**config.mk**
```make
export PLATFORM = ihp-sg13g2
export DESIGN_NAME = btn_conditioner
export DESIGN_NICKNAME = d
export VERILOG_FILES = /design/src/rtl/btn_conditioner.sv
export SDC_FILE = /design/constraint.sdc
export NUM_CORES = 1
export LEC_CHECK = 0
export BUFFER_PORTS_ARGS = -buffer_cell sg13g2_buf_2
export CAP_MARGIN = 10
export CORE_AREA = 24 24 87 90
export DETAILED_ROUTE_END_ITERATION = 12
export DIE_AREA = 0 0 111 114
export PLACE_DENSITY = 0.57
export SLEW_MARGIN = 20
export SYNTH_ARGS = -nofsm -noshare
export SYNTH_HDL_FRONTEND = slang
export SYNTH_SLANG_ARGS = --single-unit
```
**constraint.sdc**
```tcl
create_clock -name clk -period 0.8 [get_ports clk]
set_input_delay 0.08 -clock clk [delete_from_list [all_inputs] [get_ports clk]]
set_output_delay 0.08 -clock clk [all_outputs]
set_load 0.005 [all_outputs]
```
**src/rtl/btn_conditioner.sv**
```systemverilog
// rtl/btn_conditioner.sv - pushbutton synchronizer, debouncer and press/release/long-press strobe generator
// Pulses are registered one cycle behind the debounced level so consumers see clean single-cycle strobes.
module btn_conditioner #(
    parameter int DEBOUNCE_CYCLES = 4,
    parameter int LONG_CYCLES     = 8
) (
    input  logic clk,
    input  logic reset,
    input  logic raw_button,
    output logic held,
    output logic press_pulse,
    output logic release_pulse,
    output logic long_pulse
);
    localparam int DW = $clog2(DEBOUNCE_CYCLES + 1);
    localparam int LW = $clog2(LONG_CYCLES + 1);
    localparam logic [DW-1:0] DB_LAST  = DW'(DEBOUNCE_CYCLES - 1);
    localparam logic [LW-1:0] LONG_MAX = LW'(LONG_CYCLES);
    localparam logic [LW-1:0] LONG_ARM = LW'(LONG_CYCLES - 1);

    logic          s1;
    logic          s2;
    logic          held_d;
    logic          long_arm;
    logic [DW-1:0] db_cnt;
    logic [LW-1:0] hold_cnt;

    always_ff @(posedge clk) begin
        if (reset) begin
            s1            <= 1'b0;
            s2            <= 1'b0;
            held          <= 1'b0;
            held_d        <= 1'b0;
            db_cnt        <= '0;
            hold_cnt      <= '0;
            long_arm      <= 1'b0;
            press_pulse   <= 1'b0;
            release_pulse <= 1'b0;
            long_pulse    <= 1'b0;
        end else begin
            s1 <= raw_button;
            s2 <= s1;

            // Any sample agreeing with held restarts the stability window.
            if (s2 == held) begin
                db_cnt <= '0;
            end else if (db_cnt == DB_LAST) begin
                held   <= s2;
                db_cnt <= '0;
            end else begin
                db_cnt <= db_cnt + DW'(1);
            end

            held_d <= held;

            if (!held) begin
                hold_cnt <= '0;
            end else if (hold_cnt != LONG_MAX) begin
                hold_cnt <= hold_cnt + LW'(1);
            end

            // Saturation at LONG_MAX means LONG_ARM is passed once per press: no auto-repeat.
            long_arm      <= held && (hold_cnt == LONG_ARM);
            press_pulse   <= held & ~held_d;
            release_pulse <= ~held & held_d;
            long_pulse    <= long_arm & held;
        end
    end
endmodule

```
# ---- Word level (Yosys, flattened, before mapping)
# Cells that the tools add are included.
# Widths: inputs -> output; s select.
dict set report totals {
  ram_bits 0
  input_bits 3
  output_inout_bits 4
  romBits 0
  latchBits 0
  memories 0
  ff_bits 15
  wordCells 26
}
dict set report op_classes {
  div_mod_pow 0
  magnitude_cmp 0
  n_mul 0
  n_bitwise 6
  n_mux 0
  n_eq_ne 4
  reduce_logical 4
  add_sub_neg 2
  shift 0
}
# operator count
set ops {}
lappend ops {{$add 4x1->4 const B} 1}
lappend ops {{$eq 4x3->1 const B} 1}
lappend ops {{$ne 4x4->1 const B} 1}
lappend ops {{$add 3x1->3 const B} 1}
lappend ops {{$and 1x1->1} 3}
lappend ops {{$eq 3x2->1 const B} 1}
lappend ops {{$not 1->1} 3}
lappend ops {{$reduce_or 3->1} 1}
lappend ops {{$reduce_and 2->1} 1}
lappend ops {{$reduce_or 2->1} 1}
lappend ops {{$eq 1x1->1} 1}
lappend ops {{$logic_and 1x1->1} 1}

# ---- Longest topological paths before layout
# Gate-level depths: netlist (run 1).
dict set report depth {
  depth_word 3
  depth_mapped 4
  ltp_nobuf 4
}

# ---- Worst setup path after synthesis (run 1)
# OpenSTA, ideal clock, no wires.
dict set report synth_timing {
  path_kind {reg-to-reg}
  startpoint {register db_cnt[0]}
  endpoint {register held}
  setup_slack_ns 0.185
  stages_incl_launch_ff 4
  setup_time_ns 0.123
  required_ns 0.677
  arrival_time_ns 0.492
  path_buffers 0
  period_less_slack_ns 0.615
  path_cell_list {dfrbpq_1 nand2_1 nor2_1 mux2_2}
}
dict set report synth_via {
  elab_chain_cells 2
}
# element line
set synth_rtl {}
lappend synth_rtl {{from (decl)} 25} ;# logic [DW-1:0] db_cnt;
lappend synth_rtl {{from (signal assigned)} 51} ;# db_cnt <= db_cnt + DW'(1);
lappend synth_rtl {{$eq 3x2->1} 47} ;# end else if (db_cnt == DB_LAST) begin
lappend synth_rtl {{$reduce_and 2->1 (no source line)} -}
lappend synth_rtl {{to (signal assigned)} 32} ;# held <= 1'b0;
lappend synth_rtl {{to (signal assigned)} 48} ;# held <= s2;
lappend synth_rtl {{to (decl)} 10} ;# output logic held,
# Every way passes these cells.
# A chain may end at the register's enable or synchronous reset.

# ---- Worst setup path after layout (run 1)
dict set report layout_timing {
  startpoint {register held}
  endpoint {register hold_cnt[3]}
}
dict set report layout_via {
  elab_chain_cells 2
}
# element line
set layout_rtl {}
lappend layout_rtl {{$not 1->1 (no source line)} -}
lappend layout_rtl {{$reduce_or 2->1 (no source line)} -}
lappend layout_rtl {{to (signal assigned)} 59} ;# hold_cnt <= hold_cnt + LW'(1);
lappend layout_rtl {{to (decl)} 26} ;# logic [LW-1:0] hold_cnt;
# Every way passes these cells.

==> results of run 1 <==
## Yosys cell counts
master and instances:
nand3_1 2, xnor2_1 3, nand2b_2 1, mux2_2 1, nand2b_1 1, nor3_2 1, xor2_1 1, dfrbpq_1 15
nand2_1 3, nor2b_1 3, inv_1 3, nor3_1 6, nor2_1 4, and2_1 1, tiehi 1
## final timing paths
kind                            startpoint           to  slack [ps]  cells after the start
worst max-delay path                  held  hold_cnt[3]         110                      4
worst min-delay path            raw_button           s1          50                      2
worst max register to register        held  hold_cnt[3]         110                      4
worst min register to register      held_d  press_pulse         250                      1
## stage by stage
stage / util [%] / hold slack [ps] / power [W] / cells
2_1_floorplan: - / 132.8 / 0.001046 / 60
3_3_place_gp: 31.54 / 234.5 / 0.001053 / 67
3_5_place_dp: 31.54 / 236.4 / 0.001054 / 67
4_1_cts: 32.87 / 44.71 / 0.001340 / 73
5_1_grt: 33.44 / 34.81 / 0.001371 / 76
6_report: 33.44 / 48.80 / 0.001331 / 76
## worst reg2reg max path, stage delays in order (launching register included)
cell and delay, ps:
dfrbpq_1 230, nand2b_2 80, buf_1 80, nor3_2 90
nand2b_1 90
## power groups by stage
| stage | sequential, W | clock, W | combinational [W] |
|---|---|---|---|
| 4_1_cts | 0.00102 | 0.000301 | 0.0000215 |
| 6_report | 0.00102 | 0.000291 | 0.0000221 |
| 5_1_grt | 0.00102 | 0.000330 | 0.0000258 |
| 3_3_place_gp | 0.00103 | 0 | 0.0000210 |
| 3_5_place_dp | 0.00103 | 0 | 0.0000215 |
| 2_1_floorplan | 0.00103 | 0 | 0.0000138 |
## final cells by class
| cell class | instances | area share, % |
|---|---|---|
| Multi-Input combinational cell | 27 | 21.83 |
| Tie cell | 15 | 8.559 |
| Sequential cell | 15 | 57.77 |
| Clock inverter | 1 | 0.4280 |
| Clock buffer | 5 | 3.566 |
| Inverter | 3 | 1.284 |
| Timing Repair Buffer | 10 | 6.562 |
## kinds of logic after synthesis
logic type    after synthesis
simple gates               22
buf+inv                     3
mux                         1
xor+xnor                    4
flops                      15
other cells                 1
## repair_timing
| action | 4_1_cts | 5_1_grt |
|---|---|---|
| hold buffers | 0 | 0 |
| setup buffers | 0 | 3 |
| setup endpoints to repair | 0 | 2 |
## metal layers
metal   track usage (%)  wire length (um)
Metal2            3.702               613
Metal3            3.211               614
Metal4                0                 0
Metal5                0                 0
==> reports/results.txt, run 1 <==
The run finished with clean final reports. The tool flagged a number of max-cap violations equal to 0. The vertical extent of the die was 114 um; the maximum buffer depth of the clock tree was 2. Across the whole layout, storage elements account for 734.8 um^2. The register bit total from synthesis is 15, and the setup slack at placement is 56.26 ps.

Global routing finished with a remaining overflow of 0. The category of the most critical setup path was reg -> reg. Summing the areas of all compound-gate instances in the mapped netlist gives 0% of the synthesized area.

The aggregate global-route resource usage is 1.717%. Internal power contribution: 0.001152 W. The first-iteration detailed-routing DRC count was 9; the final critical-path share of the clock period was 86.13%. After detailed routing, the number of remaining DRC violations is 0. The tools report the initial antenna violation count as 0. In the final layout, the registers with the most flip-flops are hold_cnt: 4 flops, db_cnt: 3 flops. Synthesized area per cell: 22.52 um^2. After synthesis, flip-flops and latches occupy 70.93% of the total area. Entering global routing, the biggest net connects 8 pins. The placer's final routability congestion estimate came out at 0.4894. The synthesized instance count is 46, and the count of vias placed by the detailed router is 349. The flow inserted 0 tap cells.

For this design, the sink count on the clock tree is 15. For the remaining number of nets flagged by the antenna check after routing, the log shows 0. The filler cells instantiated in the layout total 252.

The fraction of synthesized cell area in xor and xnor cells was 5.604%; the largest driver fanout on the critical path was 4. The top cell type by total area after synthesis is dfrbpq_1. In the post-route analysis, the smallest setup slack over all paths is 111.0 ps. In this run the worst hold path is classified as in -> reg.

The fraction of synthesized area in multiplexers is 1.926%, and the detailed-route vias per instance is 4.592. The run gives 2716 uV as the maximum vdd ir drop. Ranked by total cell area, the synthesized netlist is headed by dfrbpq_1 (71%), nor3_1 (5.3%), xnor2_1 (4.2%). For the max-fanout violation count, the log shows 0. TritonCTS built the clock tree. The share of synthesized cell area in and, or, nand and nor gates is 19.26%, and the total setup violations reported at the end of the flow is 0.

The netlist uses 15 different library cells. On the worst path, the slowest cell contributes a delay of 230 ps. The later pin in the worst-skew pair is clocked with a latency of 180 ps.

The die covers 12,650 um^2. Clock-pin slew was measured on the worst setup and hold paths at 50 ps. The startpoint type of the worst setup path was a flop. Final setup skew: 3.301 ps. Setup repair after global routing left no endpoint under its margin. The final non-filler cell area is 1272 um^2. The leakage power of the design was 160.8 nW; the relative contribution of sequential cells to total power was 76.5%.

After synthesis, the largest family of logic cells by area is simple AND/OR/NAND/NOR gates. Summing all multi-input logic gate instances after layout gives 277.6 um^2. Headroom to the max-slew limit came out at 94.67%.

The cell family with the largest share of critical-path delay was simple AND/OR/NAND/NOR gates. The number of port buffers is 6, and the area overhead of the layout relative to synthesis is 22.77%. The logs give 2 for the count of TritonRoute iterations in the first routing pass and 377 for the via count of the first global-routing pass.

The signal on the critical path passes through nand2b_2 -> buf_1 -> nor3_2 -> nand2b_1. Pin placement for this block handled 7 I/O pins. Cell area reported after detailed placement: 1199 um^2. For the net switching power, the log shows 0.0001784 W.

The global-route wire length before repair was 2138 um. The time the final worst path needs with I/O delays and setup came out at 689.0 ps. The number of clock buffers inserted by TritonCTS was 5; the combinational cell fraction of total power was 1.7%. The master of the slowest instance on the critical path is dfrbpq_1. In this run the core area contains 16 standard-cell rows. The transition time at the pin with the least slew margin came out at 133.7 ps.

The synthesized design devotes to its leading area cell type 70.93% of total area. For the area of the placeable core, the log shows 3803 um^2. The register with the most flip-flops in the final layout is hold_cnt. Measured along the x axis, the die boundary spans 111 um. The tools report the maximum achievable frequency as 1.451 GHz. The H-tree depth reported by CTS is 2, and the worst path required time is 860 ps.

In the layout the commonest cells are dfrbpq_1 (15), tiehi (15), buf_2 (11), nor3_1 (6). Of the total power, the clock network draws 21.9%. Data on the critical path arrives at its endpoint at 750 ps. The post-cts resize count came out at 0.

Total buffers and inverters traversed by the critical path: 1. Dividing the detail-routed wire length by the instance count gives 16.14 um. The final layout net count is 80. The max-slew violation count was 0; the flip-flop count of the largest register, all copies and words added was 4. The total inserted antenna cells was 0. The endpoint class of the critical path is a flop. The tools report the root buffer cell as buf_2. The synthesized area came out at 1036 um^2.

The final number of hold-violating endpoints is 0. Cells with a size suffix above 1 make up 18.42% of the layout. In this run the power density over the cells is 1046 nW/um^2.

Adding up every negative setup slack in the final design gives 0 ps. The number of synthesis warnings is 1, and the switching power as a share of total power is 13.41%. For the starting utilization of the core area, the log shows 27.24%. After detailed routing, the total wire length is 1227 um.
Note: power is estimated with default switching activity, not from simulation.
==> run 2, diff against run 1 <==
--- a/config.mk
+++ b/config.mk
@@ -10,7 +10,7 @@
 export CORE_AREA = 24 24 87 90
 export DETAILED_ROUTE_END_ITERATION = 12
 export DIE_AREA = 0 0 111 114
-export PLACE_DENSITY = 0.57
+export PLACE_DENSITY = 0.55
 export SLEW_MARGIN = 20
 export SYNTH_ARGS = -nofsm -noshare
 export SYNTH_HDL_FRONTEND = slang
==> constraint.sdc (replaced) <==
create_clock -name clk -period 0.85 [get_ports clk]
set_input_delay 0.085 -clock clk [delete_from_list [all_inputs] [get_ports clk]]
set_output_delay 0.085 -clock clk [all_outputs]
set_load 0.005 [all_outputs]
==> reports/results.txt, run 2 (same netlist as run 1, synthesis figures left out) <==
The flow ran to the end, and the final reports show no timing, DRC or antenna violations. The logic depth of the worst setup path including buffers was 4 (unchanged). The cell family with the largest share of critical-path delay was simple AND/OR/NAND/NOR gates (unchanged). The clock latency at the later pin of the worst-skew pair came out at 180 ps (about the same). The run gives 9 (was 8) as the largest net degree at the start of global routing. The count of TritonRoute iterations in the first routing pass is 2 (unchanged), and the via count of the first global-routing pass is 362 (was 377). The worst path required time is 910 ps (was 860 ps), and the aggregate global-route resource usage is 1.635% (was 1.717%). The transition time at the pin with the least slew margin is 129.7 ps (was 133.7 ps). Number of buffers inserted by hold repair at cts: 0 (unchanged). The final critical-path share of the clock period came out at 81.97% (was 86.13%). The area overhead of the layout relative to synthesis was 19.96% (was 22.77%); the starting utilization of the core area was 27.24% (unchanged). The max-fanout violation count is 0 (unchanged). The clock-pin transition on the worst setup and hold timing paths was 50 ps (about the same). Maximum buffer depth of the clock tree: 2 (unchanged).

The row count was 16 (unchanged); the sink count of the clock tree was 15 (unchanged). The Metal2 layer wirelength in the final routing came out at 617 um (was 613 um). The well tap count was 0 (unchanged). The maximum achievable frequency came out at 1.435 GHz (was 1.451 GHz). Cell depth of the worst hold path: 2 (unchanged). The remaining number of nets flagged by the antenna check after routing was 0 (unchanged). The time the final worst path needs with I/O delays and setup works out to 696.7 ps (was 689.0 ps). The tools report the final non-filler cell area as 1243 um^2 (was 1272 um^2). The worst min-delay path class was in -> reg (unchanged). The combinational cell fraction of total power came out at 1.6% (was 1.7%).

Ordered list of cells on the worst path: nand2b_2 -> inv_1 -> nand3_1 -> nand2b_1 (was nand2b_2 -> buf_1 -> nor3_2 -> nand2b_1). The net switching power was 0.0001598 W (was 0.0001784 W). Highest-count cells in the layout ignoring fill and taps: dfrbpq_1 (15), tiehi (15), buf_2 (11), nor3_1 (6) (unchanged). The run gives 331 (was 349) as the count of vias placed by the detailed router.

The global-route wire length before repair is 1958 um (was 2138 um), and the amount of wire on Metal4 after detailed routing is 0 um (unchanged). Biggest regs: hold_cnt: 4 flops, db_cnt: 3 flops (unchanged). Flip-flop count of the largest register, all copies and words added: 4 (unchanged). The run gives 257 (was 252) as the number of fill cells. Master of the slowest instance on the critical path: dfrbpq_1 (unchanged). The tools report the final wirelength as 1206 um (was 1227 um). The amount of wire on Metal3 after detailed routing came out at 588 um (was 614 um).

Switching power as a share of total power: 12.84% (was 13.41%). The run gives 5 (unchanged) as the number of clock buffers inserted by TritonCTS. The area of the placeable core was 3803 um^2 (unchanged). The tools report the internal power contribution as 0.001084 W (was 0.001152 W).

The tools report the worst-case headroom to the max-slew limit as 94.83% (was 94.67%). The category of the most critical setup path is reg -> reg (unchanged). The run gives 0 ps (unchanged) as the total negative slack.

The number of port buffers was 6 (unchanged); the first-iteration detailed-routing DRC count was 21 (was 9). The max capacitance violation total is 0 (unchanged), and the leakage power of the design is 162.4 nW (was 160.8 nW). The cell area power density was 1001 nW/um^2 (was 1046 nW/um^2).

The endpoint class of the critical path is a flop (unchanged). The final setup skew was 5.338 ps (was 3.301 ps). The startpoint type of the worst setup path is a flop (unchanged). The largest register by flop count was hold_cnt (unchanged).

The vertical extent of the die came out at 114 um (unchanged). The share of cells above drive strength 1 is 19.44% (was 18.42%). The final global-route overflow total was 0 (unchanged); the area taken by multi-input logic gates was 277.6 um^2 (unchanged).

The root buffer cell is buf_2 (unchanged). For the number of buffers added for setup after CTS, the log shows 0 (unchanged). The run gives 7 (unchanged) as the boundary pin count. The max-slew violation count is 0 (unchanged). The H-tree depth reported by CTS was 2 (unchanged); the total setup violations reported at the end of the flow was 0 (unchanged). The width of the die works out to 111 um (unchanged).

The run gives 0 (unchanged) as the initial antenna violation count. The relative contribution of sequential cells to total power came out at 77.0% (was 76.5%). The run gives 76 (was 80) as the final layout net count.

For the total area of sequential cells, the log shows 734.8 um^2 (unchanged). The endpoint arrival time on the critical path was 760 ps (was 750 ps); the total inserted antenna cells was 0 (unchanged). TritonCTS built the clock tree. The post-detailed-route wirelength per cell was 16.75 um (was 16.14 um); the total buffers and inverters traversed by the critical path was 1 (unchanged).

The post-cts resize count is 0 (unchanged), and the cell area reported after detailed placement is 1192 um^2 (was 1199 um^2). Detailed-route vias per instance: 4.597 (was 4.592). For the die area, the log shows 12,650 um^2 (unchanged). The number of cells traversed by the worst register-to-register path is 4 (unchanged). Setup repair after global routing left no endpoint under its margin. The final number of hold-violating endpoints was 0 (unchanged); the placer's final routability congestion estimate was 0.4811 (was 0.4894).

The biggest cell delay along the critical path is 230 ps (about the same), and the largest driver fanout on the critical path is 6 (was 4). The clock share of power is 21.4% (was 21.9%). Maximum vdd ir drop: 2291 uV (was 2716 uV). The total DRC errors in the routed layout is 0 (unchanged). The HPWL after detailed placement is 927.6 um.
## run 2: final timing paths
| kind | startpoint | slack [ps] | end |
|---|---|---|---|
| worst min register to register | held_d | 250 | press_pulse |
| worst min-delay path | raw_button | 60 | s1 |
| worst max register to register | held | 150 | hold_cnt[3] |
| worst max-delay path | held | 150 | hold_cnt[3] |
## run 2: cell type report
| type | count | share of cell area (%) |
|---|---|---|
| sequential | 15 | 59.12 |
| multi-input combinational | 27 | 22.34 |
| tie | 15 | 8.759 |
| timing repair buffer | 6 | 4.380 |
| clock buffer | 5 | 3.650 |
| inverter | 3 | 1.314 |
| clock inverter | 1 | 0.4380 |
## run 2: power groups by stage
stage | clock network, W | registers, W | logic (W)
floorplan | 0 | 0.000971 | 0.0000130
global placement | 0 | 0.000971 | 0.0000188
detailed placement | 0 | 0.000971 | 0.0000189
CTS | 0.000280 | 0.000958 | 0.0000190
global route | 0.000309 | 0.000956 | 0.0000225
finish | 0.000266 | 0.000958 | 0.0000196
## run 2: routing by layer
layer | part of all wire [%] | up-vias | global-route usage [%]
Metal5 | 0 | - | 0
Metal3 | 49 | 0 | 2.700
Metal4 | 0 | 0 | 0
Metal1 | - | 196 | -
Metal2 | 51 | 135 | 4.011
## run 2: through the flow
stage / worst slack, ps / total power, W / cells / util (%) / hold WS (ps)
after detailed placement: 132.9 / 0.0009904 / 66 / 31.35 / 241.7
final: 153.3 / 0.001244 / 72 / 32.68 / 57.93
after global routing: 41.50 / 0.001288 / 72 / 32.68 / 37.71
after global placement: 154.0 / 0.0009901 / 66 / 31.35 / 240.2
after floorplan: 234.6 / 0.0009842 / 60 / - / 137.8
after CTS: 121.7 / 0.001257 / 72 / 32.68 / 48.94
